--- src/rtl/seq_shift_unit.sv ---
// Iterative one-bit-per-clock shifter (SLL/SRL/SRA) for the execute stage.
// Presents the result and last shifted-out bit, with a one-cycle carry load enable.
module seq_shift_unit #(
    parameter int WIDTH   = 32,
    parameter int SHAMT_W = 5
) (
    input  logic               clk,
    input  logic               rst,
    input  logic               start,
    input  logic [1:0]         op,
    input  logic [WIDTH-1:0]   a,
    input  logic [SHAMT_W-1:0] shamt,
    output logic               busy,
    output logic               done,
    output logic [WIDTH-1:0]   result,
    output logic               carry_out,
    output logic               carry_we
);

    typedef enum logic [1:0] {
        S_IDLE  = 2'd0,
        S_SHIFT = 2'd1,
        S_DONE  = 2'd2
    } state_t;

    localparam logic [1:0] OP_SLL = 2'b00;
    localparam logic [1:0] OP_SRL = 2'b01;
    localparam logic [1:0] OP_SRA = 2'b10;
    localparam logic [1:0] OP_RSV = 2'b11;

    state_t             state, state_nx;
    logic [WIDTH-1:0]   sh_reg, sh_nx;
    logic [SHAMT_W-1:0] cnt, cnt_nx;
    logic [1:0]         op_reg, op_nx;
    logic               c_reg, c_nx;

    always_ff @(posedge clk) begin
        if (rst) begin
            state  <= S_IDLE;
            sh_reg <= '0;
            cnt    <= '0;
            op_reg <= '0;
            c_reg  <= 1'b0;
        end else begin
            state  <= state_nx;
            sh_reg <= sh_nx;
            cnt    <= cnt_nx;
            op_reg <= op_nx;
            c_reg  <= c_nx;
        end
    end

    always_comb begin
        state_nx = state;
        sh_nx    = sh_reg;
        cnt_nx   = cnt;
        op_nx    = op_reg;
        c_nx     = c_reg;
        case (state)
            S_SHIFT: begin
                case (op_reg)
                    OP_SLL: begin
                        c_nx  = sh_reg[WIDTH-1];
                        sh_nx = {sh_reg[WIDTH-2:0], 1'b0};
                    end
                    OP_SRL: begin
                        c_nx  = sh_reg[0];
                        sh_nx = {1'b0, sh_reg[WIDTH-1:1]};
                    end
                    OP_SRA: begin
                        c_nx  = sh_reg[0];
                        sh_nx = {sh_reg[WIDTH-1], sh_reg[WIDTH-1:1]};
                    end
                    default: begin
                        c_nx  = c_reg;
                        sh_nx = sh_reg;
                    end
                endcase
                cnt_nx = cnt - 1'b1;
                if (cnt == SHAMT_W'(1)) state_nx = S_DONE;
            end
            // IDLE and DONE both accept a new request; start during SHIFT is ignored.
            default: begin
                if (start) begin
                    sh_nx = a;
                    op_nx = op;
                    c_nx  = 1'b0;
                    if (shamt == '0 || op == OP_RSV) begin
                        state_nx = S_DONE;
                    end else begin
                        cnt_nx   = shamt;
                        state_nx = S_SHIFT;
                    end
                end else begin
                    state_nx = S_IDLE;
                end
            end
        endcase
    end

    assign result    = sh_reg;
    assign carry_out = c_reg;
    assign busy      = (state == S_SHIFT);
    assign done      = (state == S_DONE);
    assign carry_we  = (state == S_DONE);

endmodule

--- config.mk ---
export PLATFORM = asap7
export DESIGN_NAME = seq_shift_unit
export DESIGN_NICKNAME = d
export VERILOG_FILES = /design/src/rtl/seq_shift_unit.sv
export SDC_FILE = /design/constraint.sdc
export NUM_CORES = 1
export LEC_CHECK = 0
export ABC_AREA = 1
export BUFFER_PORTS_ARGS = -buffer_cell BUFx3_ASAP7_75t_R
export CAP_MARGIN = 20
export CELL_PAD_IN_SITES_DETAIL_PLACEMENT = 0
export CELL_PAD_IN_SITES_GLOBAL_PLACEMENT = 1
export CORE_MARGIN = 2.5
export CORE_UTILIZATION = 42
export CORNER = BC
export DETAILED_ROUTE_END_ITERATION = 8
export GPL_TIMING_DRIVEN = 1
export PLACE_DENSITY_LB_ADDON = 0.1
export SLEW_MARGIN = 20
export SYNTH_ARGS = -nofsm -noshare
export SYNTH_HDL_FRONTEND = slang
export SYNTH_SLANG_ARGS = --single-unit
--- constraint.sdc ---
# times in ps, capacitances in fF
create_clock -name clk -period 209 [get_ports clk]
set_clock_uncertainty 15 [all_clocks]
set_input_delay 10.45 -clock clk [delete_from_list [all_inputs] [get_ports clk]]
set_output_delay 10.45 -clock clk [all_outputs]
set_load 2 [all_outputs]
==> results of run 1 <==
## placed cells by master, fill, tap and decap left out
master	n
AOI21x1	70
BUFx2	121
OA211x2	1
NAND2x1	4
DFFHQNx1	42
NOR3x1	2
AOI22x1	1
NAND2x2	2
INVx1	47
OAI21x1	64
AO21x1	38
BUFx4f	1
NOR2x1	18
BUFx3	86
AND4x1	1
BUFx12	1
AOI211x1	1
BUFx6f	8
OA21x2	7
INVx2	2
AND3x1	1
XNOR2x2	1
AND2x2	11
NOR2x2	2
## timing repair
item | in CTS | in global routing
setup endpoints to repair | 0 | 16
endpoints found under the hold margin | 42 | 15
hold buffers | 102 | 13
setup buffers | 0 | 1
## stage by stage
step / utilization / instance area [um^2]
2_1_floorplan: - / 40.5
3_3_place_gp: 0.534 / 49.3
3_5_place_dp: 0.534 / 49.3
4_1_cts: 0.623 / 57.5
5_1_grt: 0.634 / 58.6
6_report: 0.634 / 58.6
## worst max-delay path by stage
stage / startpoint / cells past startpoint / to
floorplan: state[1]$_SDFFE_PP0P_ / 8 / result[13]$_SDFFE_PP0P_
global placement: state[1]$_SDFFE_PP0P_ / 7 / cnt[4]$_SDFFE_PP0P_
detailed placement: state[1]$_SDFFE_PP0P_ / 7 / cnt[4]$_SDFFE_PP0P_
CTS: state[1]$_SDFFE_PP0P_ / 8 / cnt[2]$_SDFFE_PP0P_
global route: state[0]$_SDFFE_PP0P_ / 8 / result[7]$_SDFFE_PP0P_
finish: state[0]$_SDFFE_PP0P_ / 8 / result[7]$_SDFFE_PP0P_
## synthesized netlist by cell type
| master | n |
|---|---|
| OAI21x1 | 64 |
| AOI22x1 | 1 |
| BUFx3 | 3 |
| INVx2 | 2 |
| BUFx2 | 21 |
| NAND2x2 | 2 |
| XNOR2x2 | 1 |
| OA211x2 | 1 |
| AND2x2 | 11 |
| INVx1 | 47 |
| OA21x2 | 7 |
| NOR3x1 | 2 |
| AOI21x1 | 70 |
| NOR2x1 | 19 |
| AOI211x1 | 1 |
| AND3x1 | 1 |
| NOR2x2 | 1 |
| AND4x1 | 1 |
| BUFx4f | 1 |
| AO21x1 | 38 |
| NAND2x1 | 4 |
| DFFHQNx1 | 42 |
## layout make-up
type,count,share of cell area
inverter,49,0.0371
timing repair buffer,209,0.292
multi-input combinational,224,0.414
clock buffer,8,0.0134
tap,70,0.0349
sequential,42,0.209
## per-layer routing
metal,track usage,up-vias
M7,0,-
M5,0.0246,0
M2,0.128,1941
M6,0,0
M3,0.114,139
M1,-,1517
M4,0.0243,41
## tightest hold or removal path: cells and delay by family
family	cells	cell delay [ps]
AOI/OAI and AO/OA	2	13
buffers and inverters	4	46
## cell families after synthesis
kind of cell,count (synthesis),share of synthesized area
AOI/OAI and AO/OA,182,0.496
DFF,42,0.302
and+or+nand+nor,41,0.0968
xor gates and xnor gates,1,0.00396
buffers and inverters,74,0.101
## power by group
| group | switching (mW) | internal [mW] | leakage [nW] |
|---|---|---|---|
| registers | 0.0346 | 0.352 | 6.75 |
| logic | 0.248 | 0.218 | 24.9 |
| clock network | 0.103 | 0.0825 | 0.576 |
==> out/qor.csv, run 1 <==
metric,value,unit
fmax,4.99,GHz
DRC viols,0,
share of layout cells above drive strength 1,0.457,
Yosys cell types,22,
Fin. Hold Viols,0,
HPWL Detailed,787,um
first-pass GRT wire length,1750,um
final cell count without fillers,602,
M4 wire length,80,um
"Slew Viols, Final",0,
area of the multi-input gates,24.2,um^2
worst hold path type,primary input to flip-flop,
CP Cell Sequence,INVx2 -> NAND2x2 -> NOR2x2 -> INVx2 -> BUFx6f -> OAI21x1 -> BUFx2 -> AOI21x1,
num ports,78,
critical path startpoint category,flip-flop,
CP Capture Type,flip-flop,
Seq cells post-synth,42,
critical path data arrival time,217,ps
Syn Area/Cell,0.119,um^2
Die X,14.8,um
worst slew pin tran,75.1,ps
DRT M2 WL,424,um
final number of setup-violating endpoints,0,
Synth area leaders,"DFFHQNx1, AOI21x1, OAI21x1",
Max Used Layer,M5,
vias in the first global route,3587,
register area,12.2,um^2
Placer Congestion,0.529,
Inserted Clock Buffers,5,
cell family with most CP delay,buffers and inverters,
Tot Pwr,1.04,mW
Worst R2R Path Depth,8,
nets@finish,573,
post-synth top area cell,DFFHQNx1,
"Reg clk slew, reported paths",29,ps
GRT overflow,0,
Yosys top cell area share,0.302,
Reg-to-Reg Start,state[0]$_SDFFE_PP0P_,
max cap viols,0,
Placed Instances,478,
DR WL M3,503,um
Die ar.,220,um^2
"Seq/Total Area, Yosys",0.302,
GRT Resource Usage Total,0.0596,
"Period Utilization, post-route",0.959,
CTS-repair resized insts,0,
Area Growth Syn to Fin,44.5,%
H-tree depth,2,
FP Rows,35,
fin worst setup slack,8.64,ps
Detailed Route WL,1080,um
Largest register FFs,32,
root buffer cell,BUFx2,
Critical Path RT,226,ps
vias per cell,6.04,
# fillers,540,
reg2reg end,result[7]$_SDFFE_PP0P_,
r2r setup slk,9,ps
Period minus WS final,200,ps
Clock Sinks,42,
Pleak,32.2,nW
Die Span Y,14.8,um
Synthesized Nets,382,
endpoint of the worst hold path,result[9]$_SDFFE_PP0P_,
dpl ws,12.9,ps
maximum clock path buffer count,2,
vias,3638,
per-cell routed wire length,1.79,um
Clock Latency Late Sink,40,ps
PwrDens,17700,nW/um^2
unrepaired setup endpoints after global routing,no,
Routed Antenna Nets,0,
slowest CP cell,DFFHQNx1,
DR iter-0 viols,29,
Starting Density,0.439,
Worst Path Max Fanout,7,
Final TNS setup,0,ps
largest net degree at the start of global routing,37,
CTS tree,done,
final hold slack,1.24,ps
Core Area,92.4,um^2
most common cell type on the critical path,INVx2,
Yosys Warn Count,1,
Worst path max stage delay,42,ps
diodes inserted,0,
IO Port Bufs,77,
synthesized netlist cell count,340,
Peak VDD IR,4.67,mV
Min-Delay Path Depth,6,
Post-Syn Area,40.5,um^2
Slew HR,0.765,
"Buf+Inv Stages, Crit Path",4,
drt first pass iters,4,
WS Path Type,flip-flop to flip-flop,
outcome,finished clean,
Hold Crit Start,a[9],
(Power assumes the default switching activity.)
==> inputs of run 2 (changes only) <==
- clock period: 209 -> 220 ps (I/O delays scaled with it)
==> run 2 against run 1 <==
Largest power group unchanged. Highest routed layer unchanged. The run now ends with negative hold slack unresolved. Sequential power down 5%. Clock-buffer cell count down 1. Die area unchanged.
==> out/qor.csv, run 2 (synthesized netlist as in run 1, its figures left out) <==
metric,value,unit
outcome,finished with violations,
failing checks,negative hold slack,
fin worst setup slack,5.63,ps
Largest register FFs,32,
diodes inserted,0,
first-pass GRT wire length,1740,um
fmax,4.66,GHz
Peak VDD IR,5.27,mV
Worst R2R Path Depth,8,
CP Capture Type,flip-flop,
max cap viols,0,
Slew HR,0.705,
WS Path Type,flip-flop to flip-flop,
final hold slack,-1.81,ps
Worst path max stage delay,52,ps
GRT Resource Usage Total,0.0587,
slowest CP cell,DFFHQNx1,
Clock Sinks,42,
per-cell routed wire length,1.77,um
Routed Antenna Nets,0,
CTS-repair resized insts,0,
Die ar.,220,um^2
"Slew Viols, Final",0,
"most common cell after layout, fill and taps aside",BUFx2,
Placer Congestion,0.540,
Area Growth Syn to Fin,46.6,%
vias,3735,
drt first pass iters,2,
nets@finish,587,
final number of setup-violating endpoints,0,
"Reg clk slew, reported paths",33,ps
num ports,78,
Final TNS setup,0,ps
r2r setup slk,6,ps
Min-Delay Path Depth,6,
Die X,14.8,um
dpl ws,30.2,ps
unrepaired setup endpoints after global routing,no,
Reg-to-Reg Start,state[1]$_SDFFE_PP0P_,
vias per cell,6.06,
root buffer cell,BUFx2,
Critical Path RT,239,ps
largest net degree at the start of global routing,37,
HPWL Detailed,771,um
PwrDens,17200,nW/um^2
worst hold path type,primary input to flip-flop,
IO Port Bufs,77,
Worst Path Max Fanout,31,
Inserted Clock Buffers,5,
endpoint of the worst hold path,cnt[4]$_SDFFE_PP0P_,
worst slew pin tran,94.5,ps
"Period Utilization, post-route",0.974,
Hold Crit Start,start,
DR iter-0 viols,71,
Clock Latency Late Sink,42,ps
Detailed Route WL,1090,um
vias in the first global route,3580,
critical path data arrival time,233,ps
FP Rows,35,
most frequent cells in the layout,"BUFx2, BUFx3, AOI21x1",
Core Area,92.4,um^2
Starting Density,0.439,
final cell count without fillers,616,
Placed Instances,476,
Fin. Hold Viols,2,
Period minus WS final,214,ps
Pleak,32.6,nW
Die Span Y,14.8,um
Finished Core Util,0.643,
reg2reg end,result[13]$_SDFFE_PP0P_,
DRC viols,0,
H-tree depth,2,
CTS tree,done,
critical path startpoint category,flip-flop,
GRT overflow,0,
CP Cell Sequence,NAND2x2 -> NOR2x2 -> NOR2x1 -> BUFx6f -> AOI21x1 -> BUFx2 -> AOI21x1 -> BUFx2,
maximum clock path buffer count,2,
share of layout cells above drive strength 1,0.471,
[run 2: worst max-delay path: cells and delay by family (launching register included)]
kind	cells	cell delay (ps)
buf+inv	3	52
simple gates	3	56
flops	1	52
compound gates	2	18
[run 2: per-stage QoR]
step	cell area, um^2	power (mW)
4_1_cts	57.3	1.01
6_report	59.4	1.02
3_5_place_dp	48.8	0.754
2_1_floorplan	40.5	0.652
5_1_grt	59.4	1.06
3_3_place_gp	48.8	0.753
[run 2: report_power, final]
part	total [mW]	internal, mW	switching, mW
combinational	0.452	0.213	0.239
clock	0.203	0.0998	0.103
sequential	0.368	0.335	0.0334
[run 2: worst max-delay path by stage]
stage                                      start                       to  slack (ps)  cells past startpoint
final                      state[1]$_SDFFE_PP0P_  result[13]$_SDFFE_PP0P_           6                      8
after global routing       state[1]$_SDFFE_PP0P_  result[13]$_SDFFE_PP0P_         0.2                      8
after CTS                  state[1]$_SDFFE_PP0P_  result[13]$_SDFFE_PP0P_          12                      8
after detailed placement  op_reg[0]$_SDFFE_PP0P_  result[15]$_SDFFE_PP0P_          30                      6
after global placement    op_reg[0]$_SDFFE_PP0P_   result[8]$_SDFFE_PP0P_          30                      6
after floorplan            state[1]$_SDFFE_PP0P_  result[13]$_SDFFE_PP0P_          23                      8
[run 2: per-layer routing]
layer / vias to the layer above / routed length (um) / global-route usage
M2: 1976 / 426 / 0.127
M5: 0 / 70 / 0.0231
M3: 171 / 501 / 0.112
M4: 43 / 89 / 0.0233
M1: 1545 / - / -
M7: - / 0 / 0
M6: 0 / 0 / 0
[run 2: cell type report]
type | instances | area (um^2)
clock buffer | 7 | 0.875
clock inverter | 1 | 0.0729
fill | 524 | 33.0
inverter | 49 | 2.17
multi-input combinational | 224 | 24.2
sequential | 42 | 12.2
tap | 70 | 2.04
timing repair buffer | 223 | 17.8
[run 2: repair_timing]
action / in CTS / in global routing
hold buffers: 103 / 29
hold endpoints to repair: 42 / 14
endpoints found under the setup margin: 0 / 1
setup buffers: 0 / 0
==> inputs of run 3 (changes only) <==
- ABC_AREA: 1 -> not set
- BUFFER_PORTS_ARGS: -buffer_cell BUFx3_ASAP7_75t_R -> -buffer_cell BUFx2_ASAP7_75t_R
- CORE_UTILIZATION: 42 -> 43
==> run 3 against run 2 <==
The flow now finishes without violations. Sequential cell count did not move. Critical path type unchanged. Synthesized cell count decreased by 3.5%. Final area shrank 3.7%. Combinational power hardly changed. Routed wire length grew 0.74%. Via count decreased by 3.3%. Cell count fell by 4.9%. Fmax is 1.5% higher. Total power is 0.54% lower. Sequential power is 5% higher.
==> out/qor.csv, run 3 <==
metric,value,unit
outcome,finished clean,
Final TNS setup,0,ps
critical path data arrival time,230,ps
Pleak,32.9,nW
max cap viols,0,
first-pass GRT wire length,1730,um
Reg-to-Reg Start,op_reg[1]$_SDFFE_PP0P_,
share of layout cells above drive strength 1,0.585,
Hold Crit Start,rst,
Routed Antenna Nets,0,
"most common cell after layout, fill and taps aside",BUFx2,
Fin. Hold Viols,0,
Starting Density,0.452,
final hold slack,1.74,ps
drt first pass iters,2,
"Slew Viols, Final",0,
diodes inserted,0,
Core Area,92.9,um^2
fin worst setup slack,8.90,ps
Placed Instances,458,
Seq cells post-synth,42,
root buffer cell,BUFx2,
critical path startpoint category,flip-flop,
asr flop ratio synth,0,
largest net degree at the start of global routing,32,
Yosys top cell area share,0.292,
reg2reg end,result[11]$_SDFFE_PP0P_,
final number of setup-violating endpoints,0,
"Seq/Total Area, Yosys",0.292,
Syn Area/Cell,0.128,um^2
Worst R2R Path Depth,6,
final cell count without fillers,586,
Min-Delay Path Depth,4,
FP Rows,35,
cell with the most instances after synthesis,AND2x2,
Die Span Y,14.9,um
unrepaired setup endpoints after global routing,no,
logic gate share of total power,0.446,
Synthesized Nets,370,
Synth top cells by count,"AND2x2, DFFHQNx1, INVx1, OR3x1, AOI221x1",
H-tree depth,2,
Worst Path Max Fanout,11,
Yosys Warn Count,1,
vias,3610,
Clock Sinks,42,
PwrDens,17800,nW/um^2
Critical Path RT,239,ps
Largest register FFs,32,
DRC viols,0,
vias in the first global route,3502,
Int Power,0.668,mW
Seq pwr share,0.380,
WS Path Type,flip-flop to flip-flop,
slowest CP cell,DFFHQNx1,
Detailed Route WL,1100,um
Synth area leaders,"DFFHQNx1, AOI221x1, AND2x2",
"Reg clk slew, reported paths",29,ps
Peak VDD IR,5.54,mV
HPWL Detailed,748,um
Worst path max stage delay,66,ps
maximum clock path buffer count,2,
worst slew pin tran,68.1,ps
IO Port Bufs,77,
"Design Area, Final",57.2,um^2
DR iter-0 viols,79,
fmax,4.74,GHz
most frequent cells in the layout,"BUFx2, AND2x2, INVx1",
endpoint of the worst hold path,result[12]$_SDFFE_PP0P_,
synthesized netlist cell count,328,
post-CTS setup buffers,0,
Period minus WS final,211,ps
"Period Utilization, post-route",0.960,
sw frac,0.344,
post-synth top area cell,DFFHQNx1,
GRT Resource Usage Total,0.0585,
worst hold path type,primary input to flip-flop,
Psw,0.350,mW
r2r setup slk,9,ps
Clk network pwr share,0.174,
Inserted Clock Buffers,5,
CP Capture Type,flip-flop,
Die ar.,222,um^2
Yosys cell types,32,
nets@finish,557,
placed instance area,47.6,um^2
dpl ws,21.3,ps
vias per cell,6.16,
GRT overflow,0,
Clock Latency Late Sink,41,ps
Die X,14.9,um
num ports,78,
Placer Congestion,0.520,
Area Growth Syn to Fin,36.2,%
CTS tree,done,
Post-Syn Area,42.0,um^2
per-cell routed wire length,1.87,um
Slew HR,0.787,
CP Cell Sequence,XOR2x1 -> BUFx3 -> AND2x2 -> OR3x1 -> AOI221x1 -> BUFx2,
Synth Flop Type,DFFHQNx1,
-- run 3: how the worst max path moves through the flow --
| stage | start | endpoint |
|---|---|---|
| finish | op_reg[1]$_SDFFE_PP0P_ | result[11]$_SDFFE_PP0P_ |
| global route | op_reg[1]$_SDFFE_PP0P_ | result[11]$_SDFFE_PP0P_ |
| CTS | state[0]$_SDFFE_PP0P_ | result[9]$_SDFFE_PP0P_ |
| detailed placement | op_reg[0]$_SDFFE_PP0P_ | result[0]$_SDFFE_PP0P_ |
| global placement | state[0]$_SDFFE_PP0P_ | result[3]$_SDFFE_PP0P_ |
| floorplan | state[1]$_SDFFE_PP0P_ | op_reg[0]$_SDFFE_PP0P_ |
-- run 3: repair_timing --
item	CTS	global route
endpoints found under the setup margin	0	12
hold endpoints to repair	42	17
resized for setup	0	4
hold buffers	102	18
-- run 3: logic make-up (layout without fill, tap and decap cells) --
family          count (synthesis)  in the layout  share of synthesized area
xor+xnor                        3              3                     0.0121
buf+inv                        73            261                      0.126
compound gates                 88             88                      0.309
flops                          42             42                      0.292
simple gates                  122            122                      0.261
-- run 3: power groups by stage --
stage               clock [mW]  combinational, mW  sequential (mW)
floorplan                    0              0.342            0.385
global placement             0              0.387            0.397
detailed placement           0              0.387            0.397
CTS                      0.179              0.448            0.386
global route             0.187              0.478            0.390
finish                   0.177              0.454            0.387
-- run 3: layout make-up --
| type | count | area (um^2) |
|---|---|---|
| sequential | 42 | 12.3 |
| multi-input combinational | 213 | 24.5 |
| clock buffer | 8 | 0.787 |
| inverter | 44 | 1.97 |
| timing repair buffer | 209 | 15.6 |
| fill | 552 | 35.7 |
| tap | 70 | 2.04 |
-- run 3: per-layer routing --
metal | part of all wire | wire, um | GRT usage
M2 | 0.40 | 433 | 0.125
M3 | 0.46 | 504 | 0.110
M4 | 0.092 | 101 | 0.0290
M5 | 0.052 | 57 | 0.0224
M6 | 0 | 0 | 0
M7 | 0 | 0 | 0
-- run 3: metrics by stage --
stage,util,power (mW)
final,0.616,1.02
after global placement,0.512,0.784
after detailed placement,0.512,0.784
after floorplan,-,0.727
after global routing,0.616,1.05
after CTS,0.601,1.01
-- run 3: worst max-delay path, delay by kind of cell, from the launching register on --
| kind | cells | cell delay [ps] |
|---|---|---|
| flops | 1 | 66 |
| buf+inv | 2 | 40 |
| simple gates | 2 | 39 |
| xor+xnor | 1 | 30 |
| compound gates | 1 | 11 |
